==> src/rtl/tx_ram_rd_ctrl.sv <==
// Read-side controller for the TX distributed SDPRAM: pointer sync, RAM read, output register, framing check.
// Optional mid-frame starvation counter enabled with `define TX_RD_UNDERRUN_CNT_EN.
module tx_ram_rd_ctrl #(
  parameter int ADDR_WIDTH  = 4,
  parameter int DATA_WIDTH  = 70,
  parameter int SYNC_STAGES = 2
) (
  input  logic                  clk,
  input  logic                  rst_n,
  input  logic [ADDR_WIDTH:0]   wr_ptr_gray,
  output logic [ADDR_WIDTH:0]   rd_ptr_gray,
  output logic [ADDR_WIDTH-1:0] rd_addr,
  input  logic [DATA_WIDTH-1:0] rd_data,
  output logic [DATA_WIDTH-1:0] out_data,
  output logic                  out_valid,
  input  logic                  out_ready,
  output logic [ADDR_WIDTH:0]   fill_level,
  output logic                  frame_err
`ifdef TX_RD_UNDERRUN_CNT_EN
  ,
  input  logic                  underrun_clr,
  output logic [15:0]           underrun_cnt
`endif
);

  // state | meaning
  // IDLE  | between frames, next loaded word must carry sof
  // FRAME | inside a frame, waiting for the word carrying eof
  typedef enum logic {IDLE, FRAME} state_t;

  localparam int SOF_BIT = 64;
  localparam int EOF_BIT = 65;
  localparam logic [ADDR_WIDTH:0] PTR_ONE = {{ADDR_WIDTH{1'b0}}, 1'b1};

  function automatic logic [ADDR_WIDTH:0] gray2bin(input logic [ADDR_WIDTH:0] g);
    logic [ADDR_WIDTH:0] b;
    b[ADDR_WIDTH] = g[ADDR_WIDTH];
    for (int i = ADDR_WIDTH - 1; i >= 0; i--) b[i] = b[i+1] ^ g[i];
    return b;
  endfunction

  logic [ADDR_WIDTH:0] sync_q [SYNC_STAGES];
  logic [ADDR_WIDTH:0] wr_ptr_s;
  logic [ADDR_WIDTH:0] rd_ptr;
  logic                empty;
  logic                load;
  state_t              state, state_nxt;
  logic                frame_err_nxt;

  always_ff @(posedge clk or negedge rst_n) begin
    if (!rst_n) begin
      for (int i = 0; i < SYNC_STAGES; i++) sync_q[i] <= '0;
    end else begin
      sync_q[0] <= wr_ptr_gray;
      for (int i = 1; i < SYNC_STAGES; i++) sync_q[i] <= sync_q[i-1];
    end
  end

  assign wr_ptr_s = gray2bin(sync_q[SYNC_STAGES-1]);
  assign empty    = (wr_ptr_s == rd_ptr);
  assign load     = !empty && (!out_valid || out_ready);
  assign rd_addr  = rd_ptr[ADDR_WIDTH-1:0];

  always_ff @(posedge clk or negedge rst_n) begin
    if (!rst_n) begin
      rd_ptr      <= '0;
      rd_ptr_gray <= '0;
      fill_level  <= '0;
      out_data    <= '0;
      out_valid   <= 1'b0;
    end else begin
      rd_ptr_gray <= rd_ptr ^ (rd_ptr >> 1);
      fill_level  <= wr_ptr_s - rd_ptr;
      if (load) begin
        out_data  <= rd_data;
        out_valid <= 1'b1;
        rd_ptr    <= rd_ptr + PTR_ONE;
      end else if (out_valid && out_ready) begin
        out_valid <= 1'b0;
      end
    end
  end

  always_ff @(posedge clk or negedge rst_n) begin
    if (!rst_n) begin
      state     <= IDLE;
      frame_err <= 1'b0;
    end else begin
      state     <= state_nxt;
      frame_err <= frame_err_nxt;
    end
  end

  // A stray sof inside a frame restarts the frame rather than closing it.
  always_comb begin
    state_nxt     = state;
    frame_err_nxt = 1'b0;
    if (load) begin
      case (state)
        IDLE: begin
          if (!rd_data[SOF_BIT]) frame_err_nxt = 1'b1;
          else if (!rd_data[EOF_BIT]) state_nxt = FRAME;
        end
        FRAME: begin
          if (rd_data[SOF_BIT]) frame_err_nxt = 1'b1;
          if (rd_data[EOF_BIT]) state_nxt = IDLE;
        end
        default: state_nxt = IDLE;
      endcase
    end
  end

`ifdef TX_RD_UNDERRUN_CNT_EN
  always_ff @(posedge clk or negedge rst_n) begin
    if (!rst_n) begin
      underrun_cnt <= '0;
    end else if (underrun_clr) begin
      underrun_cnt <= '0;
    end else if (state == FRAME && empty && (!out_valid || out_ready) &&
                 underrun_cnt != 16'hFFFF) begin
      underrun_cnt <= underrun_cnt + 16'd1;
    end
  end
`else
  // Starvation counter not built.
`endif

endmodule

==> config.mk <==
export PLATFORM = asap7
export DESIGN_NAME = tx_ram_rd_ctrl
export DESIGN_NICKNAME = d
export VERILOG_FILES = /design/src/rtl/tx_ram_rd_ctrl.sv
export SDC_FILE = /design/constraint.sdc
export NUM_CORES = 1
export LEC_CHECK = 0
export BUFFER_PORTS_ARGS = -buffer_cell BUFx2_ASAP7_75t_R
export CAP_MARGIN = 25
export CELL_PAD_IN_SITES_DETAIL_PLACEMENT = 2
export CELL_PAD_IN_SITES_GLOBAL_PLACEMENT = 2
export CORE_MARGIN = 0.75
export CORE_UTILIZATION = 37
export CORNER = BC
export CTS_BUF_LIST = BUFx8_ASAP7_75t_R
export DETAILED_ROUTE_END_ITERATION = 7
export PLACE_DENSITY = 0.88
export SLEW_MARGIN = 10
export SYNTH_ARGS = -nofsm -noshare
export SYNTH_HDL_FRONTEND = slang
export SYNTH_SLANG_ARGS = --single-unit
==> constraint.sdc <==
# times in ps, capacitances in fF
create_clock -name clk -period 484 [get_ports clk]
set_input_delay 48.4 -clock clk [delete_from_list [all_inputs] [get_ports clk]]
set_output_delay 48.4 -clock clk [all_outputs]
set_load 3 [all_outputs]
# Word level (Yosys, flattened, before mapping)
# Index checks and enable logic that the tools add are counted.
[word_totals]
output_inout_bits = 86
in_bits = 78
ff_bits = 98
[op_classes]
n_eq_ne = 1
add_sub_neg = 2
bitwise = 6
mux = 9
n_reduce_logical = 6
[ops]
columns = ["op", "count"]
rows = [
  ["$mux W1", 7],
  ["$add A5 B1 Y5 const B", 1],
  ["$eq A5 B5 Y1", 1],
  ["$sub A5 B5 Y5", 1],
  ["$xor A5 B4 Y5", 1],
  ["$pmux W1 S2", 2],
  ["$xor A1 B1 Y1", 4],
  ["$logic_and A1 B1 Y1", 2],
  ["$logic_not A1 Y1", 2],
  ["$reduce_bool A2 Y1", 1],
  ["$logic_or A1 B1 Y1", 1],
  ["$not A1 Y1", 1],
]

# Longest topological paths before layout
# Gate-level depths: netlist (run 1).
[logic_depth]
depth_word = 8
depth_mapped = 10
ltp_nobuf = 10

# Worst setup path after synthesis (run 1)
# Ideal clock, no wire load.
[synth_path]
path_type = "register -> register"
startpoint = "register sync_q[4] (netlist bit)"
endpoint = "register fill_level[4]"
setup_ps = 14.7
t_arrival_ps = 257.7
n_path_buf = 0
setup_slack_ps = 211.6
synth_period_minus_slack_ps = 272.4
path_stages_with_launch = 11
cell_sequence = "DFFASRHQNx1 > XOR2x2 > XNOR2x1 > XOR2x2 > AND2x2 > FAx1 > INVx1 > OAI22x1 > AO21x1 > OA211x2 > XNOR2x2"
[synth_between]
elab_chain_cells = 5
[synth_rtl]
columns = ["item", "line", "source"]
rows = [
  ["from (decl)", "42", "logic [ADDR_WIDTH:0] sync_q [SYNC_STAGES];"],
  ["$xor A1 B1 Y1 (4 in a row)", "38", "for (int i = ADDR_WIDTH - 1; i >= 0; i--) b[i] = b[i+1] ^ g[i];"],
  ["$sub A5 B5 Y5 *", "73", "fill_level <= wr_ptr_s - rd_ptr;"],
  ["to (signal assigned)", "73", ""],
  ["to (decl)", "17", "output logic [ADDR_WIDTH:0] fill_level,"],
]
# Mark *: on every way between the ends. The rest lies on a longest branch, timed or not.
# A chain may end at the register's enable or synchronous reset.

# Worst setup path after layout (run 1)
[layout_path]
startpoint = "register out_valid"
endpoint = "register out_data[36]"
[layout_between]
elab_chain_cells = 3
[layout_rtl]
columns = ["item", "line", "source"]
rows = [
  ["from (decl)", "15", "output logic out_valid,"],
  ["from (signal assigned)", "70", "out_valid <= 1'b0;"],
  ["from (signal assigned)", "76", "out_valid <= 1'b1;"],
  ["from (signal assigned)", "79", "out_valid <= 1'b0;"],
  ["$logic_not A1 Y1", "61", "assign load = !empty && (!out_valid || out_ready);"],
  ["$logic_or A1 B1 Y1", "61", ""],
  ["$logic_and A1 B1 Y1", "61", ""],
  ["to (signal assigned)", "75", "out_data <= rd_data;"],
  ["to (decl)", "14", "output logic [DATA_WIDTH-1:0] out_data,"],
]
# Every way passes these cells.

==> reports/metrics.yaml, run 1 <==
placement:
  place_hpwl_mm: 1.060
  io_buffers: 163
  gp_congestion: 0.5415
synth:
  ys_seq_elements: 98
  synth_compound_area_share_pct: 12.71
  synth_comb_area_leader: "compound AO/OA/AOI/OAI gates"
  syn_area_um2: 63.77
  synth_cell_types: 24
  yosys.area_share.simple_pct: 12.25
  yosys_warnings: 1
  synth.avg_cell_area_um2: 0.1533
  ys_seq_area_share_pct: 58.25
  synth_xor_area_share_pct: 5.830
  synth-adder-area-share_pct: 0.6401
  syn_inst: 416
clocking:
  cts_resized: 0
  clk_path_buf_depth: 2
  cts_buffers: 9
  cts_num_sinks: 98
  cts_root_buf: "BUFx8"
  htreeDepth: 3
  cts_tree: "done"
  clkTransAtPathRegs_ps: 13
  cts_setup_buffers: 0
  hold_buffers: 0
  clk_latency_ps: 42
cells_and_area:
  layout-drive-gt1-share_pct: 41.80
  area_growth_pct: 30.25
  post-route-util_pct: 48.84
  layout_common_cells: "BUFx2, INVx1, DFFASRHQNx1, TIEHIx1, OR3x1"
  final_common_cell: "BUFx2"
  nets: 740
  antenna_cells: 0
power:
  power_density_nw_per_um2: 13850
  cellLeakagePower_nw: 39.74
  worst_ir_drop_vdd_mv: 2.819
timing:
  skew_ps: 2.582
  rsz0062_at_grt: "no"
  period_needed_ps: 347.1
  worstMarginPinSlew_ps: 235.6
  finalHoldViolCount: 0
  fmax_mhz: 2881
  final_max_slew_viol_count: 0
  tns_ps: 0
  setup_viol: 0
  slew_headroom_pct: 26.37
  finalCritPeriodShare_pct: 71.72
grt:
  grt_max_degree: 77
  grt_overflow: 0
  grt_pass1_wl_mm: 2.278
  grt_use_total_pct: 8.414
  grt_pass1_vias: 4641
routing:
  wl_m3_um: 700
  drc: 0
  finalWirelength_mm: 1.451
  drt-initial-drc-count: 105
  final_antenna_net_count: 0
  wl_m4_um: 134
  wl_m2_um: 540
  wl_per_cell_um: 1.907
  drtPass1Iterations: 2
  vias_per_cell: 5.967
  route.vias.total: 4541
floorplan:
  design.core.area_um2: 170.1
  rows: 48
  initial_core_util_pct: 37.50
  ios: 164
  die_w_um: 14.63
  dieHeight_um: 14.63
  dieArea_um2: 214.0
critical_path:
  worstSetupEndpointType: "flop"
  cp-start-kind: "flop"
  cp.arrival_ps: 374
  crit_type: "flop to flop"
  required_ps: 511
  critPathMaxFanout: 74
min_path:
  hp-class: "input pin to flop"
outcome:
  status: "finished clean"
flow_run:
  maxCapViolCount: 0
-- per-stage QoR --
stage / area (um^2) / instances / total power [W] / hold slack, ps / setup WS [ps]
after floorplan: 68.02 / 513 / 0.0008355 / 30.83 / 211.6
after detailed placement: 80.69 / 744 / 0.0009644 / 31.45 / 171.5
final: 83.06 / 761 / 0.001151 / 5.976 / 136.9
after global placement: 80.69 / 744 / 0.0009537 / 31.04 / 176.9
after global routing: 83.06 / 761 / 0.001192 / 2.511 / 137.2
after CTS: 82.74 / 760 / 0.001160 / 4.284 / 174.1
-- cell families after synthesis --
group	count (synthesis)
buffers and inverters	127
AND/OR/NAND/NOR	87
adder cells (fa/ha/maj)	2
XOR/XNOR	23
flip-flops	98
other	1
AO/OA/AOI/OAI	78
-- flip-flops by register name, indices dropped and copies added, names as in the netlist --
register	cells
fill_level	5
frame_err	1
out_data	70
out_valid	1
rd_ptr	5
rd_ptr_gray	5
state	1
sync_q	10
-- final cells by class --
cell class	instances	area (um^2)
multi-input combinational	190	20.11
tap	96	2.799
sequential	98	37.15
clock buffer	10	1.750
tie	98	4.287
clock inverter	6	0.3062
fill	1138	87.00
inverter	96	4.199
timing repair buffer	167	12.47
-- synth_stat cells (all sizes together) --
cell type  number  area, um^2
NOR2            3      0.3208
OA21           70       7.144
AOI21           1      0.1166
FA              2      0.4082
OR5             1      0.1166
XOR2            9       1.443
DFFASRHQN      98       37.15
OR4             4      0.4082
AND5            2      0.2333
AND2            2      0.1750
OR3            71       6.211
NAND2           2      0.1750
BUF            31       2.333
INV            96       4.199
TIEHI           1     0.04374
OAI22           2      0.2916
XNOR2          14       2.274
OR2             2      0.1750
AOI211          1      0.1750
OA211           1      0.1166
AO21            3      0.2624
-- path summary, 6_finish.rpt --
| path | start | endpoint | slack [ps] | depth (start not counted) |
|---|---|---|---|---|
| max reg2reg | out_valid | out_data[36] | 137 | 4 |
| max in group asynchronous | rst_n | rd_ptr_gray[1] | 372 | 2 |
| min reg2reg | sync_q[6] | sync_q[1] | 30 | 1 |
| max | out_valid | out_data[36] | 137 | 4 |
| min | wr_ptr_gray[3] | sync_q[8] | 6 | 1 |
| min in group asynchronous | rst_n | out_data[43] | 25 | 1 |
-- metal layers --
metal | track usage (%) | share of wire, % | vias up
M1 | - | - | 1676
M6 | 0 | 0 | 0
M4 | 3.439 | 9.2 | 88
M3 | 17.00 | 48 | 261
M7 | 0 | 0 | -
M2 | 17.72 | 37 | 2516
M5 | 3.296 | 5.2 | 0
-- worst max-delay path, stage by stage (launching register included) --
cell	delay (ps)
DFFASRHQNx1	52
NOR2x2	12
BUFx3	50
NOR2x2	117
OA21x2	36
-- where the power goes --
group / switching [W] / total [W] / internal (W)
combinational: 0.000255 / 0.000506 / 0.000251
clock: 0.0000994 / 0.000196 / 0.0000968
sequential: 0.0000460 / 0.000449 / 0.000403
total: 0.000400 / 0.00115 / 0.000751
Power figures use the tool's default switching activity.
==> inputs of run 2 (changes only) <==
ABC_AREA = 1   (was unset)
CORE_UTILIZATION = 31   (was 37)
PLACE_DENSITY = 0.78   (was 0.88)
clock period = 310 ps   (was 484 ps; I/O delays follow)
==> reports/metrics.yaml, run 2 <==
outcome:
  status: "complete, but fails checks"  # was finished clean
  violations: "negative setup slack"
cells_and_area:
  fin_area_um2: 96.91  # was 83.06 um^2
  area_growth_pct: 34.42  # was 30.25%
  post-route-util_pct: 42.09  # was 48.84%
  seq_area_um2: 37.15  # unchanged
  layout-drive-gt1-share_pct: 30.56  # was 41.80%
  layout_common_cells: "NAND2x1, BUFx2, INVx1"  # was BUFx2, INVx1, DFFASRHQNx1, TIEHIx1, OR3x1
  final_common_cell: "NAND2x1"  # was BUFx2
  regMostFlops: "out_data"  # unchanged
  num-fill-cells: 1480  # was 1138
  antenna_cells: 0  # unchanged
  multiInputGateArea_um2: 28.39  # was 20.11 um^2
  nets: 903  # was 740
  largest_register_ffs: 70  # unchanged
  top_regs: "out_data x70, sync_q x10"  # unchanged
critical_path:
  cpPeakStageDelay_ps: 57  # was 117 ps
  cp.arrival_ps: 340  # was 374 ps
  critPathTopFamily: "XOR/XNOR gates"  # was simple AND/OR/NAND/NOR gates
  crit_slowest_cell: "DFFASRHQNx1"  # was NOR2x2
  worstSetupEndpointType: "flop"  # unchanged
  cp_num_buf_inv: 1  # unchanged
  cp-start-kind: "flop"  # unchanged
  required_ps: 338  # was 511 ps
  critPathMaxFanout: 48  # was 74
  crit_type: "flop to flop"  # unchanged
  crit_chain: "XOR2x2 -> NAND2x2 -> AOI21x1 -> NOR2x2 -> XOR2x1 -> NOR2x1 -> AOI21x1 -> BUFx24 -> XOR2x2"  # was NOR2x2 -> BUFx3 -> NOR2x2 -> OA21x2
synth:
  ys.flop_type: "DFFASRHQNx1"  # unchanged
  syn_inst: 522  # was 416
  synth.avg_cell_area_um2: 0.1381  # was 0.1533 um^2
  yosys.area.top_type: "DFFASRHQNx1"  # unchanged
  synth_cell_types: 21  # was 24
  yosys_warnings: 1  # unchanged
  async_flop_share_pct: 100.0  # unchanged
  yosysMostFrequentCell: "NAND2x1"  # was DFFASRHQNx1
  ys_seq_elements: 98  # unchanged
  synth.area.top_cells: "DFFASRHQNx1, NAND2x1, INVx1, XOR2x2, AOI21x1"  # was DFFASRHQNx1, OA21x2, OR3x1, INVx1, XNOR2x2
  syn_area_um2: 72.10  # was 63.77 um^2
  synth_top_area_share_pct: 51.53  # was 58.25%
  synthTopCellsByCount: "NAND2x1, INVx1, DFFASRHQNx1, BUFx2, NOR2x1"  # was DFFASRHQNx1, INVx1, OR3x1, OA21x2, BUFx2
  ys_seq_area_share_pct: 51.53  # was 58.25%
floorplan:
  ios: 164  # unchanged
  initial_core_util_pct: 31.31  # was 37.50%
  die_w_um: 16.75  # was 14.63 um
  design.core.area_um2: 230.2  # was 170.1 um^2
  dieHeight_um: 16.75  # was 14.63 um
  rows: 56  # was 48
  dieArea_um2: 280.6  # was 214.0 um^2
grt:
  grt_pass1_wl_mm: 2.608  # was 2.278 mm
  grt_overflow: 0  # unchanged
  grt_pass1_vias: 5555  # was 4641
  grt_use_total_pct: 7.199  # was 8.414%
  grt_max_degree: 53  # was 77
routing:
  drtPass1Iterations: 3  # was 2
  route.vias.total: 5048  # was 4541
  wl_m3_um: 851  # was 700 um
  wl_m2_um: 565  # was 540 um
  drt-initial-drc-count: 50  # was 105
  finalWirelength_mm: 1.602  # was 1.451 mm
  vias_per_cell: 5.370  # was 5.967
  drc: 0  # unchanged
  wl_per_cell_um: 1.704  # was 1.907 um
  wl_m4_um: 103  # was 134 um
  final_antenna_net_count: 0  # unchanged
power:
  seqPwrFrac_pct: 34.5  # was 39.0%
  worst_ir_drop_vdd_mv: 4.742  # was 2.819 mV
  power_frac_clock_pct: 15.9  # was 17.0%
  sw_frac_of_total_pct: 41.81  # was 34.75%
  internal_power_w: 0.001250  # was 0.0007508 W
  switchingPower_w: 0.0008979  # was 0.0003999 W
  power_density_nw_per_um2: 22160  # was 13850 nW/um^2
  power_frac_comb_pct: 49.6  # was 43.9%
  cellLeakagePower_nw: 47.27  # was 39.74 nW
timing:
  worstMarginPinSlew_ps: 114.2  # was 235.6 ps
  skew_ps: 2.389  # was 2.582 ps
  period_needed_ps: 311.9  # was 347.1 ps
  setup_viol: 1  # was 0
  finalCritPeriodShare_pct: 100.6  # was 71.72%
  finalHoldViolCount: 0  # unchanged
  tns_ps: -1.936  # was 0 ps
  fin_ws_ps: -1.936  # was 136.9 ps
  final_max_slew_viol_count: 0  # unchanged
  slew_headroom_pct: 64.31  # was 26.37%
  worst_hold_slack_ps: 1.313  # was 5.976 ps
  fmax_mhz: 3206  # was 2881 MHz
clocking:
  clkTransAtPathRegs_ps: 16  # was 13 ps
  cts_setup_buffers: 0  # unchanged
  clk_latency_ps: 42  # about the same
  cts_root_buf: "BUFx8"  # unchanged
  htreeDepth: 3  # unchanged
  cts_resized: 0  # unchanged
  cts_num_sinks: 98  # unchanged
  cts_tree: "done"  # unchanged
  cts_buffers: 9  # unchanged
  clk_path_buf_depth: 2  # unchanged
placement:
  gp_congestion: 0.5240  # was 0.5415
  io_buffers: 163  # unchanged
  place_area_um2: 91.18  # was 80.69 um^2
  place_hpwl_mm: 1.212  # was 1.060 mm
min_path:
  hp-class: "input pin to flop"  # unchanged
flow_run:
  maxCapViolCount: 0  # unchanged
[run 2: stage by stage]
stage / power [W] / worst slack [ps] / instances
after CTS: 0.002170 / 18.93 / 928
after global routing: 0.002238 / -11.95 / 940
after global placement: 0.001800 / 27.82 / 880
after floorplan: 0.001524 / 34.99 / 619
after detailed placement: 0.001817 / 19.67 / 880
final: 0.002148 / -1.936 / 940
[run 2: final timing paths]
path / from / to / slack [ps] / cells after the start
max: sync_q[4] / rd_ptr[0] / -2 / 9
min: rd_data[5] / out_data[5] / 1 / 3
min in group asynchronous: rst_n / rd_ptr_gray[2] / 3 / 2
max reg2reg: sync_q[4] / rd_ptr[0] / -2 / 9
min reg2reg: sync_q[9] / sync_q[4] / 31 / 1
max in group asynchronous: rst_n / sync_q[7] / 240 / 3
[run 2: what timing repair did]
item | in CTS | in global routing
setup endpoints to repair | 0 | 0
endpoints found under the hold margin | 38 | 12
hold buffers | 32 | 12
[run 2: metal layers]
metal	global-route usage (%)	part of all wire (%)	vias to the layer above
M2	13.77	35	2740
M6	0	0	2
M3	16.12	53	230
M1	-	-	1969
M7	0	0	-
M5	2.796	5.1	2
M4	2.330	6.4	105
[run 2: kinds of logic after synthesis]
family,Yosys count,share of synthesized area [%]
AO/OA/AOI/OAI,27,4.307
flip-flops,98,51.53
adder cells (fa/ha/maj),2,0.5662
buffers and inverters,126,9.039
XOR/XNOR,16,3.579
AND/OR/NAND/NOR,252,30.92
other,1,0.06067
[run 2: area by class of cell]
| cell class | count | share of cell area (%) |
|---|---|---|
| tap | 112 | 3.370 |
| multi-input combinational | 297 | 29.29 |
| tie | 98 | 4.423 |
| clock inverter | 6 | 0.7974 |
| clock buffer | 10 | 1.805 |
| timing repair buffer | 217 | 17.38 |
| inverter | 102 | 4.604 |
| sequential | 98 | 38.33 |
[run 2: power groups by stage]
stage          combinational, W  clock (W)  sequential (W)
2_1_floorplan          0.000786          0        0.000738
4_1_cts                 0.00108   0.000350        0.000744
3_3_place_gp            0.00105          0        0.000751
6_report                0.00107   0.000341        0.000741
3_5_place_dp            0.00106          0        0.000755
5_1_grt                 0.00112   0.000365        0.000750
[run 2: worst min-delay path, stage by stage]
cell,delay [ps]
BUFx2,11
NAND2x1,9
NAND2x1,6
==> inputs of run 3 (changes only) <==
CORE_UTILIZATION = 35   (was 31)
PLACE_DENSITY = 0.83   (was 0.78)
clock period = 300 ps   (was 310 ps; I/O delays follow)
==> reports/metrics.yaml, run 3 (synthesis results as in run 2) <==
min_path:
  hold_path_end: "out_data[6]"  # was out_data[5]
  hp-class: "input pin to flop"  # unchanged
  hp-start: "rd_data[6]"  # was rd_data[5]
  hold_depth: 3  # unchanged
outcome:
  status: "finished clean"  # was complete, but fails checks
critical_path:
  crit_chain: "XOR2x2 -> NAND2x2 -> AOI21x1 -> NOR2x2 -> XOR2x2 -> NAND2x1 -> OAI21x1 -> BUFx24 -> NAND2x1 -> NAND2x1"  # was XOR2x2 -> NAND2x2 -> AOI21x1 -> NOR2x2 -> XOR2x1 -> NOR2x1 -> AOI21x1 -> BUFx24 -> XOR2x2
  crit_type: "flop to flop"  # unchanged
  r2r-start: "sync_q[4]"  # unchanged
  cp-start-kind: "flop"  # unchanged
  worstSetupEndpointType: "flop"  # unchanged
  cp_num_buf_inv: 1  # unchanged
  crit_slowest_cell: "DFFASRHQNx1"  # unchanged
  cpMostUsedCell: "NAND2x1"
  cp.arrival_ps: 327  # was 340 ps
  r2r_cells: 10  # was 9
  critPathTopFamily: "XOR/XNOR gates"  # unchanged
  critPathLaunch: "sync_q[4]"  # unchanged
  r2r_end: "out_data[8]"  # was rd_ptr[0]
  cpPeakStageDelay_ps: 56  # was 57 ps
  critPathMaxFanout: 42  # was 48
  required_ps: 328  # was 338 ps
  worst-r2r-setup-slack_ps: 0.9  # was -2 ps
timing:
  worst_hold_slack_ps: 0.3018  # was 1.313 ps
  period_needed_ps: 299.1  # was 311.9 ps
  tns_ps: 0  # was -1.936 ps
  finalCritPeriodShare_pct: 99.70  # was 100.6%
  fmax_mhz: 3343  # was 3206 MHz
  slew_headroom_pct: 60.93  # was 64.31%
  setup_viol: 0  # was 1
  worstMarginPinSlew_ps: 125.0  # was 114.2 ps
  skew_ps: 3.056  # was 2.389 ps
  final_max_slew_viol_count: 0  # unchanged
  fin_ws_ps: 0.8966  # was -1.936 ps
  finalHoldViolCount: 0  # unchanged
routing:
  drtPass1Iterations: 3  # unchanged
  route.vias.total: 5036  # was 5048
  drc: 0  # unchanged
  final_antenna_net_count: 0  # unchanged
  vias_per_cell: 5.456  # was 5.370
  wl_per_cell_um: 1.759  # was 1.704 um
  finalWirelength_mm: 1.624  # was 1.602 mm
  drt-initial-drc-count: 73  # was 50
power:
  worst_ir_drop_vdd_mv: 5.145  # was 4.742 mV
  cellLeakagePower_nw: 47.30  # was 47.27 nW
  switchingPower_w: 0.0009182  # was 0.0008979 W
  seqPwrFrac_pct: 34.3  # was 34.5%
  power_frac_clock_pct: 16.1  # was 15.9%
  power_density_nw_per_um2: 23240  # was 22160 nW/um^2
  power_frac_comb_pct: 49.6  # about the same
  internal_power_w: 0.001318  # was 0.001250 W
  sw_frac_of_total_pct: 41.06  # was 41.81%
placement:
  dpl_worst_slack_ps: 14.81  # was 19.67 ps
  place_hpwl_mm: 1.212  # about the same
  io_buffers: 163  # unchanged
  gp_congestion: 0.5498  # was 0.5240
clocking:
  cts_tree: "done"  # unchanged
  cts_buffers: 9  # unchanged
  clk_path_buf_depth: 2  # unchanged
  clk_latency_ps: 42  # about the same
  htreeDepth: 3  # unchanged
  cts_root_buf: "BUFx8"  # unchanged
  cts_num_sinks: 98  # unchanged
  hold_buffers: 24  # was 32
  cts_resized: 0  # unchanged
  clkTransAtPathRegs_ps: 16  # about the same
  cts_setup_buffers: 0  # unchanged
cells_and_area:
  nets: 894  # was 903
  antenna_cells: 0  # unchanged
  regMostFlops: "out_data"  # unchanged
  area_growth_pct: 33.49  # was 34.42%
  largest_register_ffs: 70  # unchanged
  post-route-util_pct: 47.90  # was 42.09%
  layout_common_cells: "NAND2x1, BUFx2, INVx1"  # unchanged
  final_common_cell: "NAND2x1"  # unchanged
  layout-drive-gt1-share_pct: 29.67  # was 30.56%
  top_regs: "out_data x70, sync_q x10"  # unchanged
floorplan:
  dieArea_um2: 251.3  # was 280.6 um^2
  dieHeight_um: 15.85  # was 16.75 um
  initial_core_util_pct: 35.89  # was 31.31%
  die_w_um: 15.85  # was 16.75 um
  rows: 52  # was 56
  ios: 164  # unchanged
  design.core.area_um2: 200.9  # was 230.2 um^2
grt:
  grt_pass1_vias: 5473  # was 5555
  grt_max_degree: 52  # was 53
  grt_overflow: 0  # unchanged
  grt_pass1_wl_mm: 2.578  # was 2.608 mm
  grt_use_total_pct: 8.064  # was 7.199%
flow_run:
  maxCapViolCount: 0  # unchanged
[run 3: tightest hold or removal path, stage by stage]
cell     delay (ps)
BUFx2            11
NAND2x1           9
NAND2x1           6
[run 3: per-stage QoR]
| step | area [um^2] | instances | total power [W] |
|---|---|---|---|
| floorplan | 76.34 | 619 | 0.001575 |
| global placement | 91.21 | 871 | 0.001865 |
| detailed placement | 91.21 | 871 | 0.001885 |
| CTS | 95.37 | 911 | 0.002250 |
| global route | 96.24 | 923 | 0.002324 |
| finish | 96.24 | 923 | 0.002236 |
[run 3: layout make-up]
type / instances / area [um^2]
inverters: 102 / 4.461
tie cells: 98 / 4.287
multi-input cells: 297 / 28.39
well taps: 104 / 3.033
fillers: 1371 / 104.7
clock buffers: 12 / 2.100
repair buffers: 208 / 16.52
clock inverters: 4 / 0.3062
flip-flops and latches: 98 / 37.15
[run 3: worst max path at each step]
stage	endpoint	slack (ps)	depth (start not counted)
2_1_floorplan	out_data[10]	25	11
6_report	out_data[8]	0.9	10
3_5_place_dp	out_data[29]	15	10
4_1_cts	out_data[29]	13	10
3_3_place_gp	out_data[38]	22	10
5_1_grt	out_data[2]	-9	10
[run 3: metal layers]
layer / track usage [%] / wire length, um / up-vias
M6: 0 / 0 / 0
M3: 17.39 / 848 / 242
M1: - / - / 1952
M4: 3.143 / 127 / 101
M7: 0 / 0 / -
M5: 3.305 / 95 / 0
M2: 15.55 / 552 / 2741
[run 3: power by group through the flow]
stage / combinational (W) / clock [W] / sequential (W)
5_1_grt: 0.00117 / 0.000378 / 0.000776
2_1_floorplan: 0.000813 / 0 / 0.000763
3_3_place_gp: 0.00109 / 0 / 0.000776
6_report: 0.00111 / 0.000360 / 0.000766
3_5_place_dp: 0.00111 / 0 / 0.000779
4_1_cts: 0.00112 / 0.000364 / 0.000768
